===== src/rtl/mem_arbiter_if.sv =====
// mem_arbiter_if: icache, dcache and RAM signals of the memory arbiter.
// slave is the arbiter side, master the caches/RAM side.
interface mem_arbiter_if;
  logic        iREN;
  logic [31:0] iaddr;
  logic        iwait;
  logic [31:0] iload;
  logic        dREN;
  logic        dWEN;
  logic [31:0] daddr;
  logic [31:0] dstore;
  logic        dwait;
  logic [31:0] dload;
  logic        ramREN;
  logic        ramWEN;
  logic [31:0] ramaddr;
  logic [31:0] ramstore;
  logic [31:0] ramload;

  modport slave (
    input  iREN,
    input  iaddr,
    input  dREN,
    input  dWEN,
    input  daddr,
    input  dstore,
    input  ramload,
    output iwait,
    output iload,
    output dwait,
    output dload,
    output ramREN,
    output ramWEN,
    output ramaddr,
    output ramstore
  );

  modport master (
    output iREN,
    output iaddr,
    output dREN,
    output dWEN,
    output daddr,
    output dstore,
    output ramload,
    input  iwait,
    input  iload,
    input  dwait,
    input  dload,
    input  ramREN,
    input  ramWEN,
    input  ramaddr,
    input  ramstore
  );
endinterface


===== src/rtl/mem_arbiter.sv =====
// mem_arbiter: grants icache/dcache one at a time to a single-cycle RAM.
// Define MEM_ARB_RR_EN for round-robin; default is fixed dcache priority.
module mem_arbiter #(
  parameter int unsigned LAT = 2
) (
  input  logic         CLK,
  input  logic         nRST,
  mem_arbiter_if.slave bus
);

  typedef enum logic [1:0] {
    IDLE,
    BUSY,
    ACCESS
  } state_e;

  typedef enum logic {
    GNT_I,
    GNT_D
  } gnt_e;

  state_e     state_q, state_d;
  logic [3:0] cnt_q, cnt_d;
  gnt_e       gnt_q, gnt_d;
  gnt_e       pick;
  logic       i_req;
  logic       d_req;
  logic       gnt_req;
  logic       unused_addr_bits;

`ifdef MEM_ARB_RR_EN
  gnt_e       last_q, last_d;
`endif

  assign i_req   = bus.iREN;
  assign d_req   = bus.dREN | bus.dWEN;
  assign gnt_req = (gnt_q == GNT_D) ? d_req : i_req;

  assign unused_addr_bits = ^{bus.iaddr[1:0], bus.daddr[1:0]};

`ifdef MEM_ARB_RR_EN
  // on a tie, the requester that did not complete last goes next
  always_comb begin
    pick = GNT_I;
    if (i_req && d_req)
      pick = (last_q == GNT_D) ? GNT_I : GNT_D;
    else if (d_req)
      pick = GNT_D;
  end
`else
  always_comb begin
    pick = GNT_I;
    if (d_req)
      pick = GNT_D;
  end
`endif

  always_ff @(posedge CLK or negedge nRST) begin
    if (!nRST) begin
      state_q <= IDLE;
      cnt_q   <= '0;
      gnt_q   <= GNT_I;
`ifdef MEM_ARB_RR_EN
      last_q  <= GNT_D;
`endif
    end else begin
      state_q <= state_d;
      cnt_q   <= cnt_d;
      gnt_q   <= gnt_d;
`ifdef MEM_ARB_RR_EN
      last_q  <= last_d;
`endif
    end
  end

  always_comb begin
    state_d = state_q;
    cnt_d   = cnt_q;
    gnt_d   = gnt_q;
`ifdef MEM_ARB_RR_EN
    last_d  = last_q;
`endif
    unique case (state_q)
      IDLE: begin
        if (i_req || d_req) begin
          gnt_d   = pick;
          cnt_d   = 4'(LAT);
          state_d = BUSY;
        end
      end
      BUSY: begin
        if (!gnt_req)
          state_d = IDLE;
        else if (cnt_q == 4'd1)
          state_d = ACCESS;
        else
          cnt_d = cnt_q - 4'd1;
      end
      ACCESS: begin
        state_d = IDLE;
`ifdef MEM_ARB_RR_EN
        last_d  = gnt_q;
`endif
      end
      default: state_d = IDLE;
    endcase
  end

  // dcache read/write is taken from the live strobes in the access cycle
  always_comb begin
    bus.iwait    = 1'b1;
    bus.dwait    = 1'b1;
    bus.iload    = '0;
    bus.dload    = '0;
    bus.ramREN   = 1'b0;
    bus.ramWEN   = 1'b0;
    bus.ramaddr  = '0;
    bus.ramstore = '0;
    unique case (1'b1)
      (state_q == ACCESS) && (gnt_q == GNT_I): begin
        bus.ramaddr = {bus.iaddr[31:2], 2'b00};
        bus.ramREN  = 1'b1;
        bus.iload   = bus.ramload;
        bus.iwait   = 1'b0;
      end
      (state_q == ACCESS) && (gnt_q == GNT_D) && bus.dWEN: begin
        bus.ramaddr  = {bus.daddr[31:2], 2'b00};
        bus.ramWEN   = 1'b1;
        bus.ramstore = bus.dstore;
        bus.dwait    = 1'b0;
      end
      (state_q == ACCESS) && (gnt_q == GNT_D) && !bus.dWEN: begin
        bus.ramaddr = {bus.daddr[31:2], 2'b00};
        bus.ramREN  = 1'b1;
        bus.dload   = bus.ramload;
        bus.dwait   = 1'b0;
      end
      default: ;
    endcase
  end

endmodule


===== src/flat_wrapper.sv =====
// flat-port wrapper written by rule: the top's interface ports become plain ports
module mem_arbiter_flat 
#(
  parameter int unsigned LAT = 2
)
  (CLK, nRST, bus_iREN, bus_iaddr, bus_dREN, bus_dWEN, bus_daddr, bus_dstore, bus_ramload, bus_iwait, bus_iload, bus_dwait, bus_dload, bus_ramREN, bus_ramWEN, bus_ramaddr, bus_ramstore);
  mem_arbiter_if bus_i ();
  input  logic CLK;
  input  logic nRST;
  input wire logic [$bits(bus_i.iREN)-1:0] bus_iREN;
  input wire logic [$bits(bus_i.iaddr)-1:0] bus_iaddr;
  input wire logic [$bits(bus_i.dREN)-1:0] bus_dREN;
  input wire logic [$bits(bus_i.dWEN)-1:0] bus_dWEN;
  input wire logic [$bits(bus_i.daddr)-1:0] bus_daddr;
  input wire logic [$bits(bus_i.dstore)-1:0] bus_dstore;
  input wire logic [$bits(bus_i.ramload)-1:0] bus_ramload;
  output wire logic [$bits(bus_i.iwait)-1:0] bus_iwait;
  output wire logic [$bits(bus_i.iload)-1:0] bus_iload;
  output wire logic [$bits(bus_i.dwait)-1:0] bus_dwait;
  output wire logic [$bits(bus_i.dload)-1:0] bus_dload;
  output wire logic [$bits(bus_i.ramREN)-1:0] bus_ramREN;
  output wire logic [$bits(bus_i.ramWEN)-1:0] bus_ramWEN;
  output wire logic [$bits(bus_i.ramaddr)-1:0] bus_ramaddr;
  output wire logic [$bits(bus_i.ramstore)-1:0] bus_ramstore;
  assign bus_i.iREN = bus_iREN;
  assign bus_i.iaddr = bus_iaddr;
  assign bus_i.dREN = bus_dREN;
  assign bus_i.dWEN = bus_dWEN;
  assign bus_i.daddr = bus_daddr;
  assign bus_i.dstore = bus_dstore;
  assign bus_i.ramload = bus_ramload;
  assign bus_iwait = bus_i.iwait;
  assign bus_iload = bus_i.iload;
  assign bus_dwait = bus_i.dwait;
  assign bus_dload = bus_i.dload;
  assign bus_ramREN = bus_i.ramREN;
  assign bus_ramWEN = bus_i.ramWEN;
  assign bus_ramaddr = bus_i.ramaddr;
  assign bus_ramstore = bus_i.ramstore;
  mem_arbiter #(.LAT(LAT)) u_core (.CLK(CLK), .nRST(nRST), .bus(bus_i));
endmodule

===== config.mk =====
export PLATFORM = asap7
export DESIGN_NAME = mem_arbiter_flat
export DESIGN_NICKNAME = d
export VERILOG_FILES = /design/src/rtl/mem_arbiter_if.sv /design/src/rtl/mem_arbiter.sv /design/src/flat_wrapper.sv
export SDC_FILE = /design/constraint.sdc
export NUM_CORES = 1
export LEC_CHECK = 0
export BUFFER_PORTS_ARGS = -buffer_cell BUFx4_ASAP7_75t_R
export CORE_ASPECT_RATIO = 0.5
export CORE_UTILIZATION = 28
export CORNER = WC
export DETAILED_ROUTE_END_ITERATION = 8
export GPL_ROUTABILITY_DRIVEN = 0
export GPL_TIMING_DRIVEN = 0
export PLACE_DENSITY_LB_ADDON = 0.08
export REMOVE_ABC_BUFFERS = 1
export SYNTH_ARGS = -nofsm -noshare
export SYNTH_HDL_FRONTEND = slang
export SYNTH_SLANG_ARGS = --single-unit

===== constraint.sdc =====
# times in ps, capacitances in fF
create_clock -name CLK -period 445 [get_ports CLK]
set_input_delay 111.25 -clock CLK [delete_from_list [all_inputs] [get_ports CLK]]
set_output_delay 111.25 -clock CLK [all_outputs]
set_load 2 [all_outputs]

# After elaboration in Yosys (flattened, before gate mapping)

Cells that the tools add are included.
W data, S select, Z words.

Register bits: 7
Output and inout bits: 132
Logic and storage cells: 44

Add/sub/neg operators: 1
Equal/unequal tests: 7
Muxes and demuxes: 18
Bitwise gates (word level): 2
Reductions and logical operators: 13

Operators with widths:

| operator              | number |
|---|---|
| $mux W32              | 3 |
| $pmux W32 S2          | 1 |
| $mux W4               | 3 |
| $pmux W4 S2           | 1 |
| $mux W1               | 6 |
| $mux W2               | 3 |
| $eq A4 B1 Y1 const B  | 1 |
| $logic_and A1 B1 Y1   | 4 |
| $ne A2 B1 Y1 const B  | 2 |
| $pmux W2 S2           | 1 |
| $reduce_and A2 Y1     | 2 |
| $reduce_and A4 Y1     | 1 |
| $reduce_or A2 Y1      | 2 |
| $sub A4 B1 Y4 const B | 1 |
| $ne A3 B3 Y1 const B  | 1 |
| $eq A2 B1 Y1 const B  | 1 |
| $eq A2 B2 Y1 const B  | 1 |
| $logic_not A2 Y1      | 1 |
| $ne A2 B2 Y1 const B  | 1 |
| $reduce_bool A2 Y1    | 1 |
| $logic_not A1 Y1      | 1 |
| $logic_or A1 B1 Y1    | 1 |
| $not A1 Y1            | 1 |
| $or A1 B1 Y1          | 1 |

# Depth between registers and ports, before layout

Gate-level depths: netlist of the first run.

Depth in word-level cells: 5
Gate-level depth with buffers: 7
Mapped depth without buffers: 5

# Worst setup path after synthesis of the first run

No wires, ideal clock.

Path type: register to output
Start: register u_core.gnt_q
End: output port bus_ramaddr[23]
Arrival time: 338.2 ps
Setup slack: -4.5 ps
Cell stages (with the launch flop): 6
Buffers on the path: 2
Cell sequence: DFFASRHQNx1 > INVx1 > AND3x1 > BUFx2 > BUFx2 > AO22x1

Cells in the longest elaborated chain, start to end: 4
Elaborated cells on any way between the ends: 7
Those cells by class: 1 x mux; 1 x bitwise; 5 x reduce/logical

RTL lines:

| what                                   | RTL line                               | text |
|---|---|---|
| from (decl)                            | mem_arbiter.sv:24                      | `gnt_e gnt_q, gnt_d;` |
| from (signal assigned)                 | mem_arbiter.sv:69                      | `gnt_q <= gnt_d;` |
| $logic_and A1 B1 Y1                    | mem_arbiter.sv:126, mem_arbiter.sv:132 |  |
| $logic_and A1 B1 Y1 (on tied branches) | mem_arbiter.sv:132, mem_arbiter.sv:126 |  |
| $reduce_or A2 Y1 (no source line)      | --                                     |  |
| $pmux W32 S2 (*)                       | mem_arbiter.sv:119                     | `unique case (1'b1)` |
| to (decl)                              | flat_wrapper.sv:23                     | `output wire logic [$bits(bus_i.ramaddr)-1:0] bus_ramaddr;` |

Every way passes the cells marked *; elsewhere a longest branch is shown, timed or not.

# Worst setup path in the final report of the first run

Start: register u_core.gnt_q
End: output port bus_dload[23]

Cells in the longest elaborated chain, start to end: 3

RTL lines:

| what                              | RTL line           | text |
|---|---|---|
| $logic_and A1 B1 Y1 (2 in series) | mem_arbiter.sv:132 | `(state_q == ACCESS) && (gnt_q == GNT_D) && !bus.dWEN: begin` |
| $mux W32                          | mem_arbiter.sv:119 |  |
| to (decl)                         | flat_wrapper.sv:20 | `output wire logic [$bits(bus_i.dload)-1:0] bus_dload;` |

Every way passes these cells.

==> metrics, run 1 <==
status=finished with violations; failing checks=setup timing; TritonCTS clock tree=built; Worst IR Drop VDD=1708 uV; FILL cells=360; M4 Use GR=6.549%; layout cell share with drive strength beyond 1=74.90%; clk sinks=7; final worst setup slack=-90.54 ps; routed wire length=1232 um; DRC viols=0; Avg Cell Area, Syn=0.1018 sq um; type of the worst setup path=reg2out; period utilization=120.3%; deepest clock path buffer count=2; Slew Viols, Final=0; Worst Tran Pin Value=106.4 ps; crit end category=primary output; Row Count=22; largest net degree at the start of global routing=38; Util after Layout=77.27%; GR peak layer=M3; hpwl dp=1037 um; Die Span Y=8.059 um; register bit total from synthesis=7; Die ar.=113.8 sq um; die width=14.12 um; CTS clk-pin slew, worst paths=19 ps; total of max-cap violations=0; IO Pins=265; vias=3405; TritonCTS Buffers=3; M3 global-route usage=23.50%; Antenna Cells=0; worst hold path class=in2async; Starting Density=28.74%; Worst Clk Skew=2.368 ps; RSZ-0062 raised after global routing=yes; IO buf count=258; WP data arrival=424 ps; DRT iter0 DRCs=103; first-pass GRT wire length=1790 um; post-place setup slack=-177.2 ps; Leak Pwr=1376 nW; Final setup viols=130; Multi-input gate area=15.86 sq um; H-tree depth=1; All-Layer GR Usage=12.37%; final std cells w/o fill=526; Synth-to-Final Area Change=168.9%; Skew-Pair Late Insertion Delay=66 ps; post-synthesis cell area=20.56 sq um; max_slew headroom=66.76%; critical path launch point type=flip-flop; Synth Warn #=1; Inst Count DP=497; M2 Usage GRT=22.63%; sequential fraction of the synthesis area=12.91%; Via density=6.473; sequential cell area=2.654 sq um; number of library cell types mapped by synthesis=23; total gr overflow=0; Tot Pwr=0.1764 mW; Antenna Violating Nets Remaining=0; Power Density=3191 mW/mm^2; worst-path maximum fanout=6; CTS root buffer=BUFx4; synthesized instance count=202; R2R setup slack=36 ps; vias in the first global route=3218; core area=71.53 sq um; DRT Pass-1 Iters=3; Required @ worst endpoint=334 ps; per-cell routed wire length=2.342 um; Final Hold Vio Count=0; min Tclk post-route=535.5 ps; Nets=616; Fmax achieved=1867 MHz
sequential cells by signal, indices dropped and copies added (netlist names):
register        count
u_core.state_q      2
u_core.cnt_q        4
u_core.gnt_q        1
layout by cell type (no fill, tap or decap), drive strengths merged, types with 2 or more instances in the layout:
master	count
AND4	2
AO21	4
AND2	35
DFFASRHQN	7
INV	11
AND3	70
TIEHI	7
BUF	300
AO22	30
OR3	4
TIELO	2
what timing repair did:
action                     CTS  global route
pin swaps                    9            14
hold buffers                 0             0
cloned                       3             2
setup buffers               14             6
resized for setup           68            65
setup endpoints to repair  130           130
metal layers:
layer / share of wire [%] / wire length (um)
M6: 0 / 0
M4: 13 / 162
M2: 30 / 370
M7: 0 / 0
M5: 14 / 172
M3: 43 / 527
cells by family after synthesis:
logic type / after synthesis / synth area share, %
DFF: 7 / 12.91
other: 2 / 0.4255
xor gates and xnor gates: 1 / 0.7801
buffers and inverters: 38 / 12.62
AOI/OAI and AO/OA: 39 / 23.76
and+or+nand+nor: 115 / 49.50
area by class of cell:
type,instances,share of cell area (%)
multi-input cells,155,28.70
well taps,44,2.321
repair buffers,296,61.78
inverters,11,1.002
flip-flops and latches,7,4.801
tie cells,9,0.7122
clock buffers,4,0.6858
power by group:
part | internal, mW | switching, mW | total, mW | leakage, nW
Combinational | 0.0788 | 0.0496 | 0.130 | 1350
Sequential | 0.0232 | 0.00695 | 0.0302 | 16.3
Clock | 0.0111 | 0.00529 | 0.0164 | 5.89
Total | 0.113 | 0.0619 | 0.176 | 1380
synthesized netlist by cell type:
master	instances	share of area (%)
OR3x1	4	1.7
AOI21x1	1	0.57
OR4x1	1	0.50
AND3x1	70	30
XNOR2x2	1	0.78
NOR2x1	1	0.43
INVx1	11	2.3
AO22x1	30	19
AND4x1	2	0.99
OA21x2	1	0.50
BUFx6f	2	1.4
AO32x1	1	0.57
OR2x2	1	0.43
NAND3x1	1	0.78
AO21x1	2	0.85
AND2x2	35	15
BUFx2	25	8.9
AO21x2	2	0.99
TIELOx1	1	0.21
OAI21x1	1	0.57
TIEHIx1	1	0.21
DFFASRHQNx1	7	13
OA211x2	1	0.57
worst paths after layout:
check,startpoint,cells past startpoint,endpoint
max,u_core.gnt_q,9,bus_dload[23]
min,nRST,1,u_core.state_q[0]
max reg2reg,u_core.state_q[0],7,u_core.cnt_q[3]
min reg2reg,u_core.cnt_q[0],1,u_core.cnt_q[0]
max in group asynchronous,nRST,1,u_core.cnt_q[3]
min in group CLK,bus_iREN,3,u_core.gnt_q
stage by stage:
stage          TNS (ps)  instance area (sq um)  hold WS (ps)
3_3_place_gp     -41095                  46.36         104.9
6_report          -9110                  55.27         44.71
2_1_floorplan    -26604                  18.75         83.00
5_1_grt          -10427                  55.27         43.07
3_5_place_dp      -9157                  48.26         108.9
4_1_cts           -7937                  52.65         45.07
worst max-delay path: stages (launching register included):
cell         delay (ps)
DFFASRHQNx1          99
INVx2                23
AND3x4               46
BUFx12f              26
BUFx12f              22
BUFx12f              23
BUFx12f              25
BUFx12f              24
AND3x1               40
BUFx6f               29
No activity file was read; power rests on OpenSTA's default activity.
==> inputs of run 2 (changes only) <==
--- a/config.mk
+++ b/config.mk
@@ -13,7 +13,6 @@
 export GPL_ROUTABILITY_DRIVEN = 0
 export GPL_TIMING_DRIVEN = 0
 export PLACE_DENSITY_LB_ADDON = 0.08
-export REMOVE_ABC_BUFFERS = 1
 export SYNTH_ARGS = -nofsm -noshare
 export SYNTH_HDL_FRONTEND = slang
 export SYNTH_SLANG_ARGS = --single-unit
==> metrics, run 2 (synthesized netlist as in run 1, its figures left out) <==
WP depth=5; clk sinks=7; CTS clk-pin slew, worst paths=19 ps; deepest clock path buffer count=2; max_slew headroom=70.77%; total gr overflow=0; most frequent cells in the layout=195 x BUFx4, 68 x AND3x1, 58 x BUFx6f; Required @ worst endpoint=334 ps; Tot Pwr=0.1766 mW; Slew Viols, Final=0; worst hold margin=44.66 ps; Fmax achieved=2035 MHz; Final Instance Area=55.00 sq um; first-pass GRT wire length=1822 um; IO buf count=257; R2R setup slack=45 ps; worst hold path class=in2async; largest net degree at the start of global routing=12; TritonCTS clock tree=built; Final Hold Vio Count=0; H-tree depth=1; crit end category=primary output; Skew-Pair Late Insertion Delay=66 ps; Power Density=3211 mW/mm^2; Nets=614; routed wire length=1273 um; final worst setup slack=-46.31 ps; Die ar.=113.8 sq um; vias=3473; type of the worst setup path=reg2out; DRT Pass-1 Iters=4; Via density=6.628; layout cell share with drive strength beyond 1=77.08%; All-Layer GR Usage=12.66%; setup TNS=-4588 ps; period utilization=110.4%; vias in the first global route=3193; Worst IR Drop VDD=1576 uV; status=finished with violations; Worst Tran Pin Value=93.54 ps; DRC viols=0; Synth-to-Final Area Change=167.5%; Antenna Violating Nets Remaining=0; Row Count=22; WL M3=571 um; IO Pins=265; RR Startpoint=u_core.gnt_q; CP peak stage delay=96 ps; crit-path leading delay family=buffers and inverters; Worst Clk Skew=1.646 ps; Die Span Y=8.059 um; post-place setup slack=-57.84 ps; die width=14.12 um; hpwl dp=1067 um; WP data arrival=380 ps; Register-to-Register Path Depth=8; Largest register FFs=4; commonest non-fill, non-tap cell in the layout=BUFx4; RSZ-0062 raised after global routing=yes; Worst path slowest cell=DFFASRHQNx1; TritonCTS Buffers=3; Largest regs=u_core.cnt_q x4, u_core.state_q x2, u_core.gnt_q x1; Largest Register=u_core.cnt_q; FILL cells=344; CTS root buffer=BUFx4; Starting Density=28.74%; total of max-cap violations=0; critical-path cell list=BUFx3 > AND3x4 > BUFx4f > AO22x2 > BUFx6f; Leak Pwr=1355 nW; min Tclk post-route=491.3 ps; wire length on M2=366 um; termination of the worst setup path=bus_ramaddr[19]; placed inst area=48.39 sq um; Antenna Cells=0; worst-path maximum fanout=10; Final setup viols=130; failing checks=setup timing; M4 wire len=176 um; r2r endpoint=u_core.cnt_q[3]; max layer used=M5; per-cell routed wire length=2.429 um; DRT iter0 DRCs=45; CP bufs+invs=3; critical path launch point type=flip-flop; core area=71.53 sq um; CP Launch Point=u_core.gnt_q
run 2: how the worst min path moves through the flow:
stage                    start               to  slack, ps  cells after the start
5_1_grt                   nRST  u_core.cnt_q[2]         42                      1
3_3_place_gp   u_core.cnt_q[0]  u_core.cnt_q[0]        105                      1
2_1_floorplan             nRST  u_core.cnt_q[0]         83                      0
4_1_cts                   nRST  u_core.cnt_q[2]         45                      1
3_5_place_dp   u_core.cnt_q[0]  u_core.cnt_q[0]        108                      1
6_report                  nRST  u_core.cnt_q[1]         45                      1
run 2: layout make-up:
cell class,instances,area (sq um),area share (%)
timing repair buffer,268,29.82,54.22
multi-input combinational,155,16.68,30.33
buffer,26,3.295,5.992
sequential,7,2.654,4.825
tap,44,1.283,2.333
inverter,11,0.4957,0.9014
tie,9,0.3937,0.7158
clock buffer,4,0.3791,0.6893
run 2: routing by layer:
| layer | global-route usage [%] | up-vias |
|---|---|---|
| M6 | 0 | 0 |
| M4 | 6.513 | 207 |
| M1 | - | 1265 |
| M5 | 7.618 | 0 |
| M7 | 0 | - |
| M2 | 22.46 | 1632 |
| M3 | 25.61 | 369 |
run 2: through the flow:
| stage | util (%) | instances |
|---|---|---|
| finish | 76.89 | 524 |
| global route | 76.89 | 524 |
| CTS | 75.44 | 522 |
| detailed placement | 67.65 | 510 |
| global placement | 67.65 | 510 |
| floorplan | - | 209 |
run 2: what timing repair did:
item | CTS | global route
pin swaps | 6 | 3
hold buffers | 0 | 0
setup endpoints to repair | 130 | 130
resized for setup | 180 | 29
setup buffers | 8 | 1
gates cloned | 1 | 1
run 2: worst reg2reg max path, stage by stage, from the launching register on:
cell and delay (ps):
DFFASRHQNx1 96, BUFx3 40, BUFx2 32, OR3x1 42
OA21x2 35, AO32x1 51, BUFx6f 32, INVx1 14
AO21x2 30
run 2: power breakdown:
group / internal [mW] / switching [mW] / leakage [nW]
sequential: 0.0232 / 0.00692 / 16.3
clock: 0.0111 / 0.00558 / 5.89
combinational: 0.0785 / 0.0499 / 1330
==> inputs of run 3 (changes only) <==
--- a/config.mk
+++ b/config.mk
@@ -13,6 +13,7 @@
 export GPL_ROUTABILITY_DRIVEN = 0
 export GPL_TIMING_DRIVEN = 0
 export PLACE_DENSITY_LB_ADDON = 0.08
+export SETUP_SLACK_MARGIN = 40.0
 export SYNTH_ARGS = -nofsm -noshare
 export SYNTH_HDL_FRONTEND = slang
 export SYNTH_SLANG_ARGS = --single-unit
==> metrics, run 3 (synthesized netlist as in run 1, its figures left out) <==
IO Pins=265; Top cell by count, worst path=BUFx6f; layout cell share with drive strength beyond 1=77.27%; largest net degree at the start of global routing=11; Starting Density=28.74%; crit-path leading delay family=buffers and inverters; Worst path slowest cell=DFFASRHQNx1; Synth-to-Final Area Change=161.0%; max_slew headroom=70.68%; Antenna Violating Nets Remaining=0; TritonCTS clock tree=built; Util after Layout=75.01%; Worst Clk Skew=1.803 ps; All-Layer GR Usage=12.42%; Nets=618; H-tree depth=1; critical-path cell list=INVx2 > AND3x4 > BUFx12f > BUFx6f > AND3x1 > BUFx6f; DRT iter0 DRCs=47; Largest regs=u_core.cnt_q x4, u_core.state_q x2, u_core.gnt_q x1; Power Density=3318 mW/mm^2; Leak Pwr=1292 nW; hpwl dp=1067 um; Largest register FFs=4; failing checks=setup timing; period utilization=109.9%; Worst IR Drop VDD=1678 uV; CP peak stage delay=99 ps; Slew Viols, Final=0; placed inst area=49.05 sq um; type of the worst setup path=reg2out; status=finished with violations; Row Count=22; Fmax achieved=2045 MHz; Required @ worst endpoint=334 ps; crit end category=primary output; Largest Register=u_core.cnt_q; CP bufs+invs=4; clk sinks=7; Final Hold Vio Count=0; Worst Tran Pin Value=93.82 ps; Die ar.=113.8 sq um; CTS clk-pin slew, worst paths=19 ps; vias=3428; Die Span Y=8.059 um; WP data arrival=378 ps; Via density=6.492; core area=71.53 sq um; vias in the first global route=3156; TritonCTS Buffers=3; Skew-Pair Late Insertion Delay=66 ps; IO buf count=257; deepest clock path buffer count=2; Final setup viols=130; most frequent cells in the layout=224 x BUFx4, 68 x AND3x1, 49 x BUFx6f; commonest non-fill, non-tap cell in the layout=BUFx4; Final Instance Area=53.65 sq um; total gr overflow=0; routed wire length=1278 um; Antenna Cells=0; final worst setup slack=-43.95 ps; CTS root buffer=BUFx4; die width=14.12 um; total of max-cap violations=0; DRC viols=0; DRT Pass-1 Iters=3; min Tclk post-route=489.0 ps; first-pass GRT wire length=1781 um; RSZ-0062 raised after global routing=yes; worst hold path class=in2async; worst-path maximum fanout=7; per-cell routed wire length=2.420 um; critical path launch point type=flip-flop
## run 3: cell types whose count changed in the layout (fill, tap and decap cells not counted)
cell / before / now
BUFx4: 195 / 224
BUFx4f: 18 / 1
AND3x4: 2 / 1
BUFx3: 8 / 6
AND2x2: 21 / 34
AND2x4: 14 / 1
BUFx2: 14 / 18
BUFx12f: 5 / 4
AND3x2: 0 / 1
BUFx6f: 58 / 49
## run 3: area by class of cell
type	instances	area [sq um]
tie	9	0.3937
sequential	7	2.654
tap	44	1.283
fill	367	17.88
inverter	11	0.4957
timing repair buffer	271	29.13
clock buffer	4	0.3791
buffer	27	3.499
multi-input combinational	155	15.82
## run 3: power breakdown
group	leakage [nW]	internal, mW	switching, mW	total [mW]
logic	1270	0.0802	0.0498	0.131
registers	16.3	0.0233	0.00682	0.0301
clock network	5.89	0.0111	0.00552	0.0166
total	1290	0.115	0.0621	0.178
## run 3: worst paths after layout
path,startpoint,slack [ps],end,cells after the start
worst min register to register,u_core.cnt_q[0],108,u_core.cnt_q[0],1
min in group CLK,bus_iREN,97,u_core.gnt_q,3
max in group asynchronous,nRST,388,u_core.state_q[0],1
worst min-delay path,nRST,45,u_core.cnt_q[2],1
worst max-delay path,u_core.state_q[1],-44,bus_dload[26],6
worst max register to register,u_core.gnt_q,51,u_core.cnt_q[2],8
## run 3: through the flow
| step | TNS [ps] | total power [mW] | cells | worst slack [ps] | hold WS, ps |
|---|---|---|---|---|---|
| final | -4779 | 0.1780 | 528 | -43.95 | 44.87 |
| after global routing | -6162 | 0.1840 | 528 | -53.85 | 43.73 |
| after CTS | -5281 | 0.1699 | 524 | -46.93 | 44.63 |
| after detailed placement | -1537 | 0.1420 | 510 | -26.80 | 106.9 |
| after global placement | -1268 | 0.1400 | 510 | -23.19 | 104.8 |
| after floorplan | 0 | 0.09481 | 209 | 33.90 | 83.00 |
## run 3: repair_timing
| item | CTS | global route |
|---|---|---|
| cloned | 1 | 0 |
| setup buffers | 9 | 4 |
| gates resized for setup | 75 | 45 |
| pin swaps | 5 | 4 |
| endpoints found under the setup margin | 130 | 132 |
| hold buffers | 0 | 0 |
## run 3: worst reg2reg max path: cells and delay by family, from the launching register on
family          cells  stage delay (ps)
buf+inv             3              101
compound gates      2               84
flops               1               94
simple gates        3               86
## run 3: per-layer routing
| metal | wire [um] | share of wire (%) | GRT usage [%] | vias up |
|---|---|---|---|---|
| M6 | 0 | 0 | 0 | 0 |
| M2 | 363 | 28 | 22.27 | 1595 |
| M5 | 148 | 12 | 7.172 | 2 |
| M1 | - | - | - | 1273 |
| M4 | 186 | 15 | 7.080 | 204 |
| M7 | 0 | 0 | 0 | - |
| M3 | 579 | 45 | 24.62 | 354 |
